--- src/rtl/mem_arb_pkg.sv ---
// Shared types and constants for the data memory arbiter.
package mem_arb_pkg;

  typedef enum logic [1:0] {
    IDLE   = 2'd0,
    ACCESS = 2'd1,
    RESP   = 2'd2
  } arb_state_e;

  localparam logic PORT_CPU = 1'b0;
  localparam logic PORT_DBG = 1'b1;

endpackage

--- src/rtl/rr_arbiter2.sv ---
// Two-way round-robin winner select; a tie goes to the port that did not win last.
module rr_arbiter2
  import mem_arb_pkg::*;
(
  input  logic valid0,
  input  logic valid1,
  input  logic last_grant,
  output logic grant,
  output logic any_valid
);

  always_comb begin
    any_valid = valid0 | valid1;
    if (valid0 && valid1) begin
      grant = ~last_grant;
    end else if (valid1) begin
      grant = PORT_DBG;
    end else begin
      grant = PORT_CPU;
    end
  end

endmodule

--- src/rtl/data_mem_arbiter.sv ---
// Shares a single-ported data memory between the CPU MEM stage and a debug/loader port.
// One transaction at a time: accept, one-cycle memory access, one-cycle response pulse.
module data_mem_arbiter
  import mem_arb_pkg::*;
#(
  parameter int unsigned ADDR_WIDTH = 32,
  parameter int unsigned DATA_WIDTH = 32,
  parameter int unsigned MEM_WORDS  = 256
) (
  input  logic                  clock_in,
  input  logic                  reset_n,
  input  logic                  reqValid0,
  input  logic                  reqValid1,
  input  logic                  reqWrite0,
  input  logic                  reqWrite1,
  input  logic [ADDR_WIDTH-1:0] reqAddr0,
  input  logic [ADDR_WIDTH-1:0] reqAddr1,
  input  logic [DATA_WIDTH-1:0] reqWData0,
  input  logic [DATA_WIDTH-1:0] reqWData1,
  output logic                  reqReady0,
  output logic                  reqReady1,
  output logic                  rspValid0,
  output logic                  rspValid1,
  output logic [DATA_WIDTH-1:0] rspData0,
  output logic [DATA_WIDTH-1:0] rspData1,
  output logic                  rspErr0,
  output logic                  rspErr1,
  output logic                  memWrite,
  output logic                  memRead,
  output logic [ADDR_WIDTH-1:0] address,
  output logic [DATA_WIDTH-1:0] writeData,
  input  logic [DATA_WIDTH-1:0] readData
);

  arb_state_e            state_q;
  logic                  last_grant_q;
  logic                  cmd_write_q;
  logic                  cmd_in_range_q;
  logic                  cmd_port_q;
  logic [ADDR_WIDTH-1:0] cmd_addr_q;
  logic [DATA_WIDTH-1:0] cmd_wdata_q;
  logic                  mem_read_q;
  logic                  mem_write_q;
  logic [1:0]            rsp_valid_q;
  logic [1:0]            rsp_err_q;
  logic [DATA_WIDTH-1:0] rsp_data0_q;
  logic [DATA_WIDTH-1:0] rsp_data1_q;

  logic                  grant;
  logic                  any_valid;
  logic                  arb_open;
  logic                  accept;
  logic                  sel_write;
  logic                  sel_in_range;
  logic [ADDR_WIDTH-1:0] sel_addr;
  logic [DATA_WIDTH-1:0] sel_wdata;

  rr_arbiter2 u_arb (
    .valid0     (reqValid0),
    .valid1     (reqValid1),
    .last_grant (last_grant_q),
    .grant      (grant),
    .any_valid  (any_valid)
  );

  assign arb_open  = (state_q == IDLE) || (state_q == RESP);
  assign accept    = arb_open && any_valid;
  assign reqReady0 = arb_open && reqValid0 && (grant == PORT_CPU);
  assign reqReady1 = arb_open && reqValid1 && (grant == PORT_DBG);

  always_comb begin
    sel_write = (grant == PORT_DBG) ? reqWrite1 : reqWrite0;
    sel_addr  = (grant == PORT_DBG) ? reqAddr1  : reqAddr0;
    sel_wdata = (grant == PORT_DBG) ? reqWData1 : reqWData0;
    // Range check decided at acceptance so ACCESS strobes come straight from flops.
    sel_in_range = (64'(sel_addr) < 64'(MEM_WORDS));
  end

  always_ff @(posedge clock_in or negedge reset_n) begin
    if (!reset_n) begin
      state_q        <= IDLE;
      last_grant_q   <= PORT_DBG;
      cmd_write_q    <= 1'b0;
      cmd_in_range_q <= 1'b0;
      cmd_port_q     <= PORT_CPU;
      cmd_addr_q     <= '0;
      cmd_wdata_q    <= '0;
      mem_read_q     <= 1'b0;
      mem_write_q    <= 1'b0;
      rsp_valid_q    <= '0;
      rsp_err_q      <= '0;
      rsp_data0_q    <= '0;
      rsp_data1_q    <= '0;
    end else begin
      mem_read_q  <= 1'b0;
      mem_write_q <= 1'b0;
      rsp_valid_q <= '0;
      rsp_err_q   <= '0;
      case (state_q)
        IDLE, RESP: begin
          if (accept) begin
            state_q        <= ACCESS;
            last_grant_q   <= grant;
            cmd_port_q     <= grant;
            cmd_write_q    <= sel_write;
            cmd_in_range_q <= sel_in_range;
            cmd_addr_q     <= sel_addr;
            cmd_wdata_q    <= sel_wdata;
            mem_read_q     <= sel_in_range && !sel_write;
            mem_write_q    <= sel_in_range && sel_write;
          end else begin
            state_q <= IDLE;
          end
        end
        ACCESS: begin
          state_q                 <= RESP;
          rsp_valid_q[cmd_port_q] <= 1'b1;
          rsp_err_q[cmd_port_q]   <= !cmd_in_range_q;
          if (cmd_in_range_q && !cmd_write_q) begin
            if (cmd_port_q == PORT_DBG) begin
              rsp_data1_q <= readData;
            end else begin
              rsp_data0_q <= readData;
            end
          end
        end
        default: state_q <= IDLE;
      endcase
    end
  end

  assign memRead   = mem_read_q;
  assign memWrite  = mem_write_q;
  assign address   = cmd_addr_q;
  assign writeData = cmd_wdata_q;
  assign rspValid0 = rsp_valid_q[0];
  assign rspValid1 = rsp_valid_q[1];
  assign rspErr0   = rsp_err_q[0];
  assign rspErr1   = rsp_err_q[1];
  assign rspData0  = rsp_data0_q;
  assign rspData1  = rsp_data1_q;

endmodule
--- config.mk ---
export PLATFORM = asap7
export DESIGN_NAME = data_mem_arbiter
export DESIGN_NICKNAME = d
export VERILOG_FILES = /design/src/rtl/mem_arb_pkg.sv /design/src/rtl/rr_arbiter2.sv /design/src/rtl/data_mem_arbiter.sv
export SDC_FILE = /design/constraint.sdc
export NUM_CORES = 1
export LEC_CHECK = 0
export ABC_AREA = 1
export BUFFER_PORTS_ARGS = -buffer_cell BUFx2_ASAP7_75t_R
export CORE_MARGIN = 1
export CORE_UTILIZATION = 51
export CORNER = BC
export DETAILED_ROUTE_END_ITERATION = 12
export PLACE_DENSITY_LB_ADDON = 0.3
export SYNTH_ARGS = -nofsm -noshare
export SYNTH_HDL_FRONTEND = slang
export SYNTH_SLANG_ARGS = --single-unit
--- constraint.sdc ---
# times in ps, capacitances in fF
create_clock -name clock_in -period 209 [get_ports clock_in]
set_input_delay 31.35 -clock clock_in [delete_from_list [all_inputs] [get_ports clock_in]]
set_output_delay 31.35 -clock clock_in [all_outputs]
set_load 5 [all_outputs]
==> flow_summary.ini, run 1 <==
[run_status]
run_status = finished, violations left
failing_checks = setup timing

[synth]
synthCells = 785
synthesis.area_per_instance_um2 = 0.130
seq_area_frac_synth = 0.520
synth_warnings = 1
syn-cell-area_um2 = 102
yosys_register_bits = 140
post_synth_num_cell_types = 18

[layout]
antenna_cells_inserted = 0
combined_area_of_the_multi_input_logic_cells_um2 = 37.3
fillCellCount = 987
layout.area.seq_um2 = 53.1
number_of_standard_cells_in_the_final_layout_excluding_fillers = 1504
nNetsFinal = 1554
layout-drive-gt1-share = 0.416
area_growth_pct = 47.7

[worst_setup_path]
critical_path.startpoint_type = flop
critical_path_required_ps = 178
slowest_delay_ps = 46
worst-path-max-fanout = 3
critPathCaptureType = output port
critPathArrivalTime_ps = 185
critical_path.slowest_cell = DFFASRHQNx1
path_cells = OAI21x1 -> BUFx6f -> BUFx12f -> AND3x1 -> BUFx3
crit_type = flop to output port

[sta]
slew_headroom = 0.653
finalHoldViolations = 0
setup_slack_ps = -7.21
finalCriticalPeriod_ps = 216
setup_viol_count_final = 2
fin_setup_tns_ps = -12.1
report.final.slew_viol_count = 0
holdWs_ps = 1.58
worst_clock_skew_ps = 4.27
unrepaired_setup_endpoints_after_global_routing = yes
clock.fmax_ghz = 4.63
min_period_over_period = 1.03
max_slew.worst_pin.slew_ps = 111

[clock_network]
cts-buffers-inserted = 17
clkSlewWorstSetupHoldPaths_ps = 12
clock_tree.htree_level_count = 4
root_buffer = BUFx4
cts_num_sinks = 140
cts_tree = built
maximum_root_to_sink_buffer_count = 2
worstSkewPairLatency_ps = 59

[place]
place.detailed.instances = 1311
place.gp.congestion = 0.566
numPortBuffers = 301
post-dp-hpwl_mm = 1.82

[drt]
route.m4.wl_um = 394
routed_wl_mm = 2.63
m3RoutedLength_mm = 1.25
topRoutingLayerUsed = M5
route.detailed.wl_per_inst_um = 1.75
routed-via-count = 8894
detailed_route_iter0_violations = 147
detail_route.first_pass.iterations = 4
wire_length_the_detailed_router_placed_on_m2_um = 812
final_antenna_net_count = 0
avgViaCountPerCell = 5.91
drc = 0

[global_routing]
number_of_global_route_vias_before_repair = 8148
globalRouteTotalUtil = 0.115
grt_first_pass_wirelength_mm = 3.86
grt_start_max_net_pins = 58
gr_ovfl_total = 0

[power_and_ir_drop]
internal-power_mw = 2.10
pwr_density_cell_nw_per_um2 = 21300
seq_power_share = 0.328
ir_worst_vdd_mv = 8.31
leakage_nw = 70.7
power.share.clock = 0.325
power.share.combinational = 0.347
switching_fraction_of_total_power = 0.347
psw_mw = 1.11

[die]
num_rows = 52
num_io_pins = 302
floorplan.die.height_um = 16.1
effective_utilization_at_floorplan = 0.515
die-width_um = 16.1
fp.coreArea_um2 = 198
die_footprint_um2 = 261

[min_path]
hold_path_class = input port to flop

[flow_run]
max_cap_violations = 0
[worst max-delay path, delay by kind of cell, from the launching register on]
kind	cells	cell delay [ps]
AND/OR/NAND/NOR	1	17
AO/OA/AOI/OAI	1	16
buffers and inverters	3	45
flip-flops	1	46
[state kept, by name (all words and copies together), names as in the netlist]
name            count
address            32
rspData0           32
rspData1           32
writeData          32
rsp_err_q           2
rsp_valid_q         2
state_q             2
cmd_in_range_q      1
cmd_port_q          1
cmd_write_q         1
last_grant_q        1
memRead             1
memWrite            1
[worst paths after layout]
kind	from	end	slack (ps)	depth (start not counted)
worst min-delay path	reqAddr1[2]	address[2]	2	4
max in group asynchronous	reset_n	last_grant_q	135	6
worst min register to register	cmd_in_range_q	rsp_err_q[1]	38	1
worst max-delay path	last_grant_q	reqReady0	-7	5
min in group asynchronous	reset_n	address[9]	13	5
worst max register to register	last_grant_q	memRead	3	11
[cell families (layout without fill, tap and decap cells)]
kind of cell    Yosys count  count (layout)  share of synthesized area
buf+inv                 237             713                      0.117
simple gates            188             188                      0.167
compound gates          219             219                      0.196
other cells               1             140                   0.000429
flops                   140             140                      0.520
[metrics by stage]
stage,setup WS [ps],area [um^2],power [mW],util
floorplan,21.0,108,1.78,-
global placement,17.4,132,2.07,0.669
detailed placement,15.6,132,2.08,0.669
CTS,-7.28,146,3.16,0.736
global route,-13.9,151,3.30,0.761
finish,-7.21,151,3.21,0.761
[routing by layer]
metal | global-route usage | vias up
M1 | - | 3421
M2 | 0.248 | 4525
M3 | 0.220 | 764
M4 | 0.0563 | 184
M5 | 0.0433 | 0
M6 | 0 | 0
M7 | 0 | -
[final cells by class]
| type | instances | share of cell area |
|---|---|---|
| repair buffers | 486 | 0.245 |
| flip-flops and latches | 140 | 0.352 |
| clock buffers | 21 | 0.0286 |
| inverters | 196 | 0.0571 |
| tie cells | 140 | 0.0407 |
| well taps | 104 | 0.0201 |
| multi-input cells | 407 | 0.247 |
| clock inverters | 10 | 0.00891 |
[cells in the final DEF, fill, tap and decap left out, types with 6 or more instances in the layout]
master	Yosys	routed
AND2x2	14	14
AO21x1	170	170
BUFx10	0	16
BUFx2	36	449
BUFx3	0	22
BUFx6f	3	11
DFFASRHQNx1	140	140
INVx1	195	195
NAND2x1	75	71
NAND2x2	3	7
NOR2x1	87	86
OA21x2	42	42
OAI21x1	6	6
TIEHIx1	1	140
[timing repair]
item	4_1_cts	5_1_grt
setup buffers	7	3
setup endpoints to repair	2	5
gates resized for setup	7	7
hold buffers	89	62
hold endpoints to repair	253	39
cloned	2	1
pin swaps	2	11
[synth_stat cells (all sizes together)]
cell       count  area [um^2]
DFFASRHQN    140         53.1
OA21          42         4.29
AO21         170         14.9
OAI21          6        0.700
NAND3          1        0.160
AND3           4        0.350
TIEHI          1       0.0437
AOI21          1        0.117
NAND2         78         7.00
AND2          14         1.22
NOR2          87         7.61
BUF           41         3.30
NOR3           4        0.642
INV          196         8.60
[power by group through the flow]
| stage | combinational [mW] | clock [mW] | sequential, mW |
|---|---|---|---|
| global placement | 0.999 | 0 | 1.07 |
| CTS | 1.06 | 1.05 | 1.06 |
| global route | 1.15 | 1.08 | 1.06 |
| finish | 1.11 | 1.04 | 1.06 |
| floorplan | 0.711 | 0 | 1.07 |
| detailed placement | 1.00 | 0 | 1.07 |
No activity file was read; power rests on OpenSTA's default activity.
==> inputs of run 2 (changes only) <==
- CORE_MARGIN: 1 -> 2.5
- SKIP_LAST_GASP: default -> 1
==> run 2 against run 1 <==
  * The run now ends clean
  * Worst setup slack gained 10 ps
  * Clock skew grew 1.1 ps
  * Non-clock buffer count shrank 61
  * Largest power group is now clock
==> flow_summary.ini, run 2 (synthesis gave the netlist of run 1 again) <==
[min_path]
holdPathStages = 4
endpoint_worst_hold = writeData[22]
hold_path_class = input port to flop
worstHoldStart = reqWData1[22]

[sta]
worst_clock_skew_ps = 5.38
unrepaired_setup_endpoints_after_global_routing = yes
max_slew.worst_pin.slew_ps = 99.7
finalHoldViolations = 0
holdWs_ps = 1.23
slew_headroom = 0.688
report.final.slew_viol_count = 0
clock.fmax_ghz = 4.85
setup_viol_count_final = 0
min_period_over_period = 0.986
fin_setup_tns_ps = 0
finalCriticalPeriod_ps = 206

[worst_setup_path]
reg2regPathDepth = 7
path_cells = OAI21x1 -> BUFx6f -> NOR2x1 -> BUFx3
worst-path-max-fanout = 4
delay_heaviest_family_cp = flip-flops
slowest_delay_ps = 45
critPathArrivalTime_ps = 175
critical_path.startpoint_type = flop
rrSetupSlack_ps = 10
critPathCaptureType = output port
crit_type = flop to output port
critical_path.n_buffers_inverters = 2
timing.rr.end = writeData[15]
critical_path.slowest_cell = DFFASRHQNx1
worst_r2r_startpoint = last_grant_q
critical_path_required_ps = 178

[global_routing]
number_of_global_route_vias_before_repair = 8204
globalRouteTotalUtil = 0.0954
grt_first_pass_wirelength_mm = 4.43
gr_ovfl_total = 0
grt_start_max_net_pins = 44

[die]
effective_utilization_at_floorplan = 0.525
die_footprint_um2 = 366
num_rows = 51
num_io_pins = 302
fp.coreArea_um2 = 194
die-width_um = 19.1
floorplan.die.height_um = 19.1

[drt]
final_antenna_net_count = 0
route.detailed.wl_per_inst_um = 2.05
detailed_route_iter0_violations = 229
avgViaCountPerCell = 6.02
routed_wl_mm = 2.96
detail_route.first_pass.iterations = 4
drc = 0
routed-via-count = 8683

[clock_network]
root_buffer = BUFx4
maximum_root_to_sink_buffer_count = 2
worstSkewPairLatency_ps = 64
clkSlewWorstSetupHoldPaths_ps = 12
clock_tree.htree_level_count = 4
cts_num_sinks = 140
cts-buffers-inserted = 17
cts_tree = built

[flow_run]
max_cap_violations = 0

[layout]
layout_common_cells = 399 x BUFx2, 195 x INVx1, 170 x AO21x1, 140 x DFFASRHQNx1, 140 x TIEHIx1
mostFrequentLayoutCell = BUFx2
post-route-util = 0.751
layout-drive-gt1-share = 0.387
nNetsFinal = 1493
fillCellCount = 973
layout.area.seq_um2 = 53.1
antenna_cells_inserted = 0
area_growth_pct = 42.9
combined_area_of_the_multi_input_logic_cells_um2 = 37.0

[power_and_ir_drop]
ir_worst_vdd_mv = 8.39
leakage_nw = 66.9
post-layout-total-power_mw = 3.21
pwr_density_cell_nw_per_um2 = 22000

[place]
post-dp-hpwl_mm = 2.28
numPortBuffers = 301
place.gp.congestion = 0.570

[run_status]
run_status = complete, no violations
## run 2: changes by cell type in the layout (fill, tap and decap cells not counted), sizes merged
| cell | previous run | this run |
|---|---|---|
| BUF | 507 | 448 |
| INV | 204 | 203 |
## run 2: final cells by class
type,count,share of cell area
clock buffer,23,0.0319
timing repair buffer,425,0.220
tie,140,0.0420
clock inverter,9,0.00871
tap,102,0.0204
inverter,196,0.0590
multi-input combinational,407,0.254
sequential,140,0.364
## run 2: per-stage QoR
stage / worst slack (ps) / cells / cell area [um^2]
CTS: 0.210 / 1440 / 146
detailed placement: 22.4 / 1306 / 132
global route: -5.19 / 1442 / 146
finish: 3.00 / 1442 / 146
floorplan: 21.0 / 924 / 108
global placement: 23.8 / 1306 / 132
## run 2: report_power, final
part           switching [mW]  total (mW)  leakage, nW  internal (mW)
sequential             0.0442        1.05         16.6           1.01
combinational           0.630        1.07         45.3          0.438
clock                   0.436        1.09         5.09          0.652
total                    1.11        3.21         66.9           2.10
## run 2: what timing repair did
item                                    CTS  global route
setup buffers                             3             0
resized for setup                         0             2
endpoints found under the hold margin   144             2
hold buffers                             99             2
endpoints found under the setup margin    2             2
pin swaps                                 1             0
## run 2: worst max path at each step
stage	startpoint	to	slack, ps	cells after the start
after floorplan	last_grant_q	reqReady0	21	4
after global placement	reqValid1	writeData[14]	24	7
after detailed placement	reqValid0	memWrite	22	10
after CTS	last_grant_q	reqReady0	0.2	4
after global routing	last_grant_q	reqReady1	-5	4
final	last_grant_q	reqReady1	3	4
## run 2: metal layers
layer,track usage,wire (um),up-vias
M1,-,-,3300
M2,0.182,898,4456
M3,0.172,1260,738
M4,0.0709,525,189
M5,0.0512,271,0
M6,0,0,0
M7,0,0,-
## run 2: tightest hold or removal path, stage by stage
cell,delay [ps]
BUFx2,11
BUFx2,12
AO21x1,14
OA21x2,11
==> inputs of run 3 (changes only) <==
- RECOVER_POWER: default -> 25
==> run 3 against run 2 <==
  * Final area is 0.16% lower
  * Combinational power hardly changed
  * Worst setup slack better by 0.33 ps
  * Sequential share of layout area is 0.059 points higher
  * First-iteration DRC count is 2.2% lower
  * Clock-buffer cell count stayed put
  * Global-route usage stayed put
  * Critical endpoint is now reqReady0
  * Highest routed layer unchanged
==> flow_summary.ini, run 3 (synthesis gave the netlist of run 1 again) <==
[run_status]
run_status = complete, no violations

[place]
placed_area_um2 = 132
place.detailed.instances = 1306
post-dp-hpwl_mm = 2.28
numPortBuffers = 301
place.gp.congestion = 0.570

[drt]
avgViaCountPerCell = 6.00
routed-via-count = 8655
detailed_route_iter0_violations = 224
route.detailed.wl_per_inst_um = 2.04
routed_wl_mm = 2.95
final_antenna_net_count = 0
detail_route.first_pass.iterations = 4
drc = 0

[worst_setup_path]
timing.rr.end = writeData[15]
path_cells = OAI21x1 -> BUFx6f -> AND3x1 -> BUFx3
slowest_delay_ps = 45
reg2regPathDepth = 7
crit_type = flop to output port
critical_path_required_ps = 178
worst-path-max-fanout = 4
rrSetupSlack_ps = 11
worst_r2r_startpoint = last_grant_q
critPathCaptureType = output port
critical_path.slowest_cell = DFFASRHQNx1
critPathArrivalTime_ps = 174
critical_path.startpoint_type = flop
critical_path_destination = reqReady0
worstSetupStartpoint = last_grant_q

[layout]
mostFrequentLayoutCell = BUFx2
layout-drive-gt1-share = 0.387
number_of_standard_cells_in_the_final_layout_excluding_fillers = 1442
layout_common_cells = 403 x BUFx2, 195 x INVx1, 170 x AO21x1, 140 x DFFASRHQNx1, 140 x TIEHIx1
post-route-cell-area_um2 = 145
nNetsFinal = 1493
area_growth_pct = 42.7
antenna_cells_inserted = 0

[min_path]
hold_path_class = input port to flop

[power_and_ir_drop]
seq_power_share = 0.329
pwr_density_cell_nw_per_um2 = 22000
leakage_nw = 66.6
switching_fraction_of_total_power = 0.345
internal-power_mw = 2.10
power.share.combinational = 0.332
post-layout-total-power_mw = 3.21
psw_mw = 1.11
power.share.clock = 0.339
ir_worst_vdd_mv = 8.38

[global_routing]
grt_first_pass_wirelength_mm = 4.43
number_of_global_route_vias_before_repair = 8204
globalRouteTotalUtil = 0.0954
grt_start_max_net_pins = 44
gr_ovfl_total = 0

[die]
num_io_pins = 302
die-width_um = 19.1
effective_utilization_at_floorplan = 0.525
die_footprint_um2 = 366
floorplan.die.height_um = 19.1
num_rows = 51
fp.coreArea_um2 = 194

[sta]
min_period_over_period = 0.984
setup_viol_count_final = 0
holdWs_ps = 1.62
slew_headroom = 0.517
worst_clock_skew_ps = 5.64
unrepaired_setup_endpoints_after_global_routing = yes
max_slew.worst_pin.slew_ps = 155
clock.fmax_ghz = 4.86
finalHoldViolations = 0
report.final.slew_viol_count = 0
finalCriticalPeriod_ps = 206

[clock_network]
cts-buffers-inserted = 17
cts_num_sinks = 140
maximum_root_to_sink_buffer_count = 2
cts_tree = built
worstSkewPairLatency_ps = 64
clkSlewWorstSetupHoldPaths_ps = 12
root_buffer = BUFx4
clock_tree.htree_level_count = 4

[flow_run]
max_cap_violations = 0
==> run 3: cell count changes in the layout (fill, tap and decap cells not counted) <==
cell / change
BUFx6f: -3
BUFx3: -1
BUFx2: +4
==> run 3: worst min path at each step <==
stage / startpoint / end / slack [ps] / cells after the start
6_report: reqWData1[22] / writeData[22] / 2 / 4
5_1_grt: reqWData1[25] / writeData[25] / 0.3 / 4
4_1_cts: reqAddr0[15] / address[15] / 0.1 / 4
3_5_place_dp: reset_n / rspData0[29] / 43 / 1
3_3_place_gp: reset_n / rspData0[29] / 43 / 1
2_1_floorplan: reset_n / last_grant_q / 6 / 0
==> run 3: per-layer routing <==
layer	global-route usage	vias up	wire [um]
M7	0	-	0
M6	0	0	0
M5	0.0512	0	273
M4	0.0709	187	536
M3	0.172	755	1250
M2	0.182	4413	885
M1	-	3300	-
==> run 3: final cells by class <==
class / instances / area [um^2]
sequential: 140 / 53.1
fill: 974 / 48.6
multi-input combinational: 407 / 37.0
timing repair buffer: 425 / 31.8
inverter: 196 / 8.60
tie: 140 / 6.12
clock buffer: 23 / 4.65
tap: 102 / 2.97
clock inverter: 9 / 1.27
==> run 3: what timing repair did <==
item | in CTS | in global routing
pin swaps | 1 | 0
gates resized for setup | 0 | 2
hold endpoints to repair | 144 | 2
endpoints found under the setup margin | 2 | 2
hold buffers | 99 | 2
setup buffers | 3 | 0
==> run 3: through the flow <==
step | worst slack [ps] | TNS [ps] | utilization
after CTS | 0.210 | 0 | 0.750
after global placement | 23.8 | 0 | 0.681
after detailed placement | 22.4 | 0 | 0.681
after global routing | -5.19 | -9.98 | 0.750
final | 3.33 | 0 | 0.750
after floorplan | 21.0 | 0 | -
==> run 3: power by group through the flow <==
stage,Combinational (mW),Clock [mW],Sequential (mW)
after detailed placement,1.01,0,1.07
after global placement,1.01,0,1.07
after floorplan,0.711,0,1.07
after global routing,1.11,1.12,1.06
after CTS,1.07,1.09,1.06
final,1.07,1.09,1.06
==> run 3: critical path, delay by kind of cell, from the launching register on <==
kind / cells / cell delay, ps
flip-flops: 1 / 45
buffers and inverters: 2 / 33
AND/OR/NAND/NOR: 1 / 17
AO/OA/AOI/OAI: 1 / 15
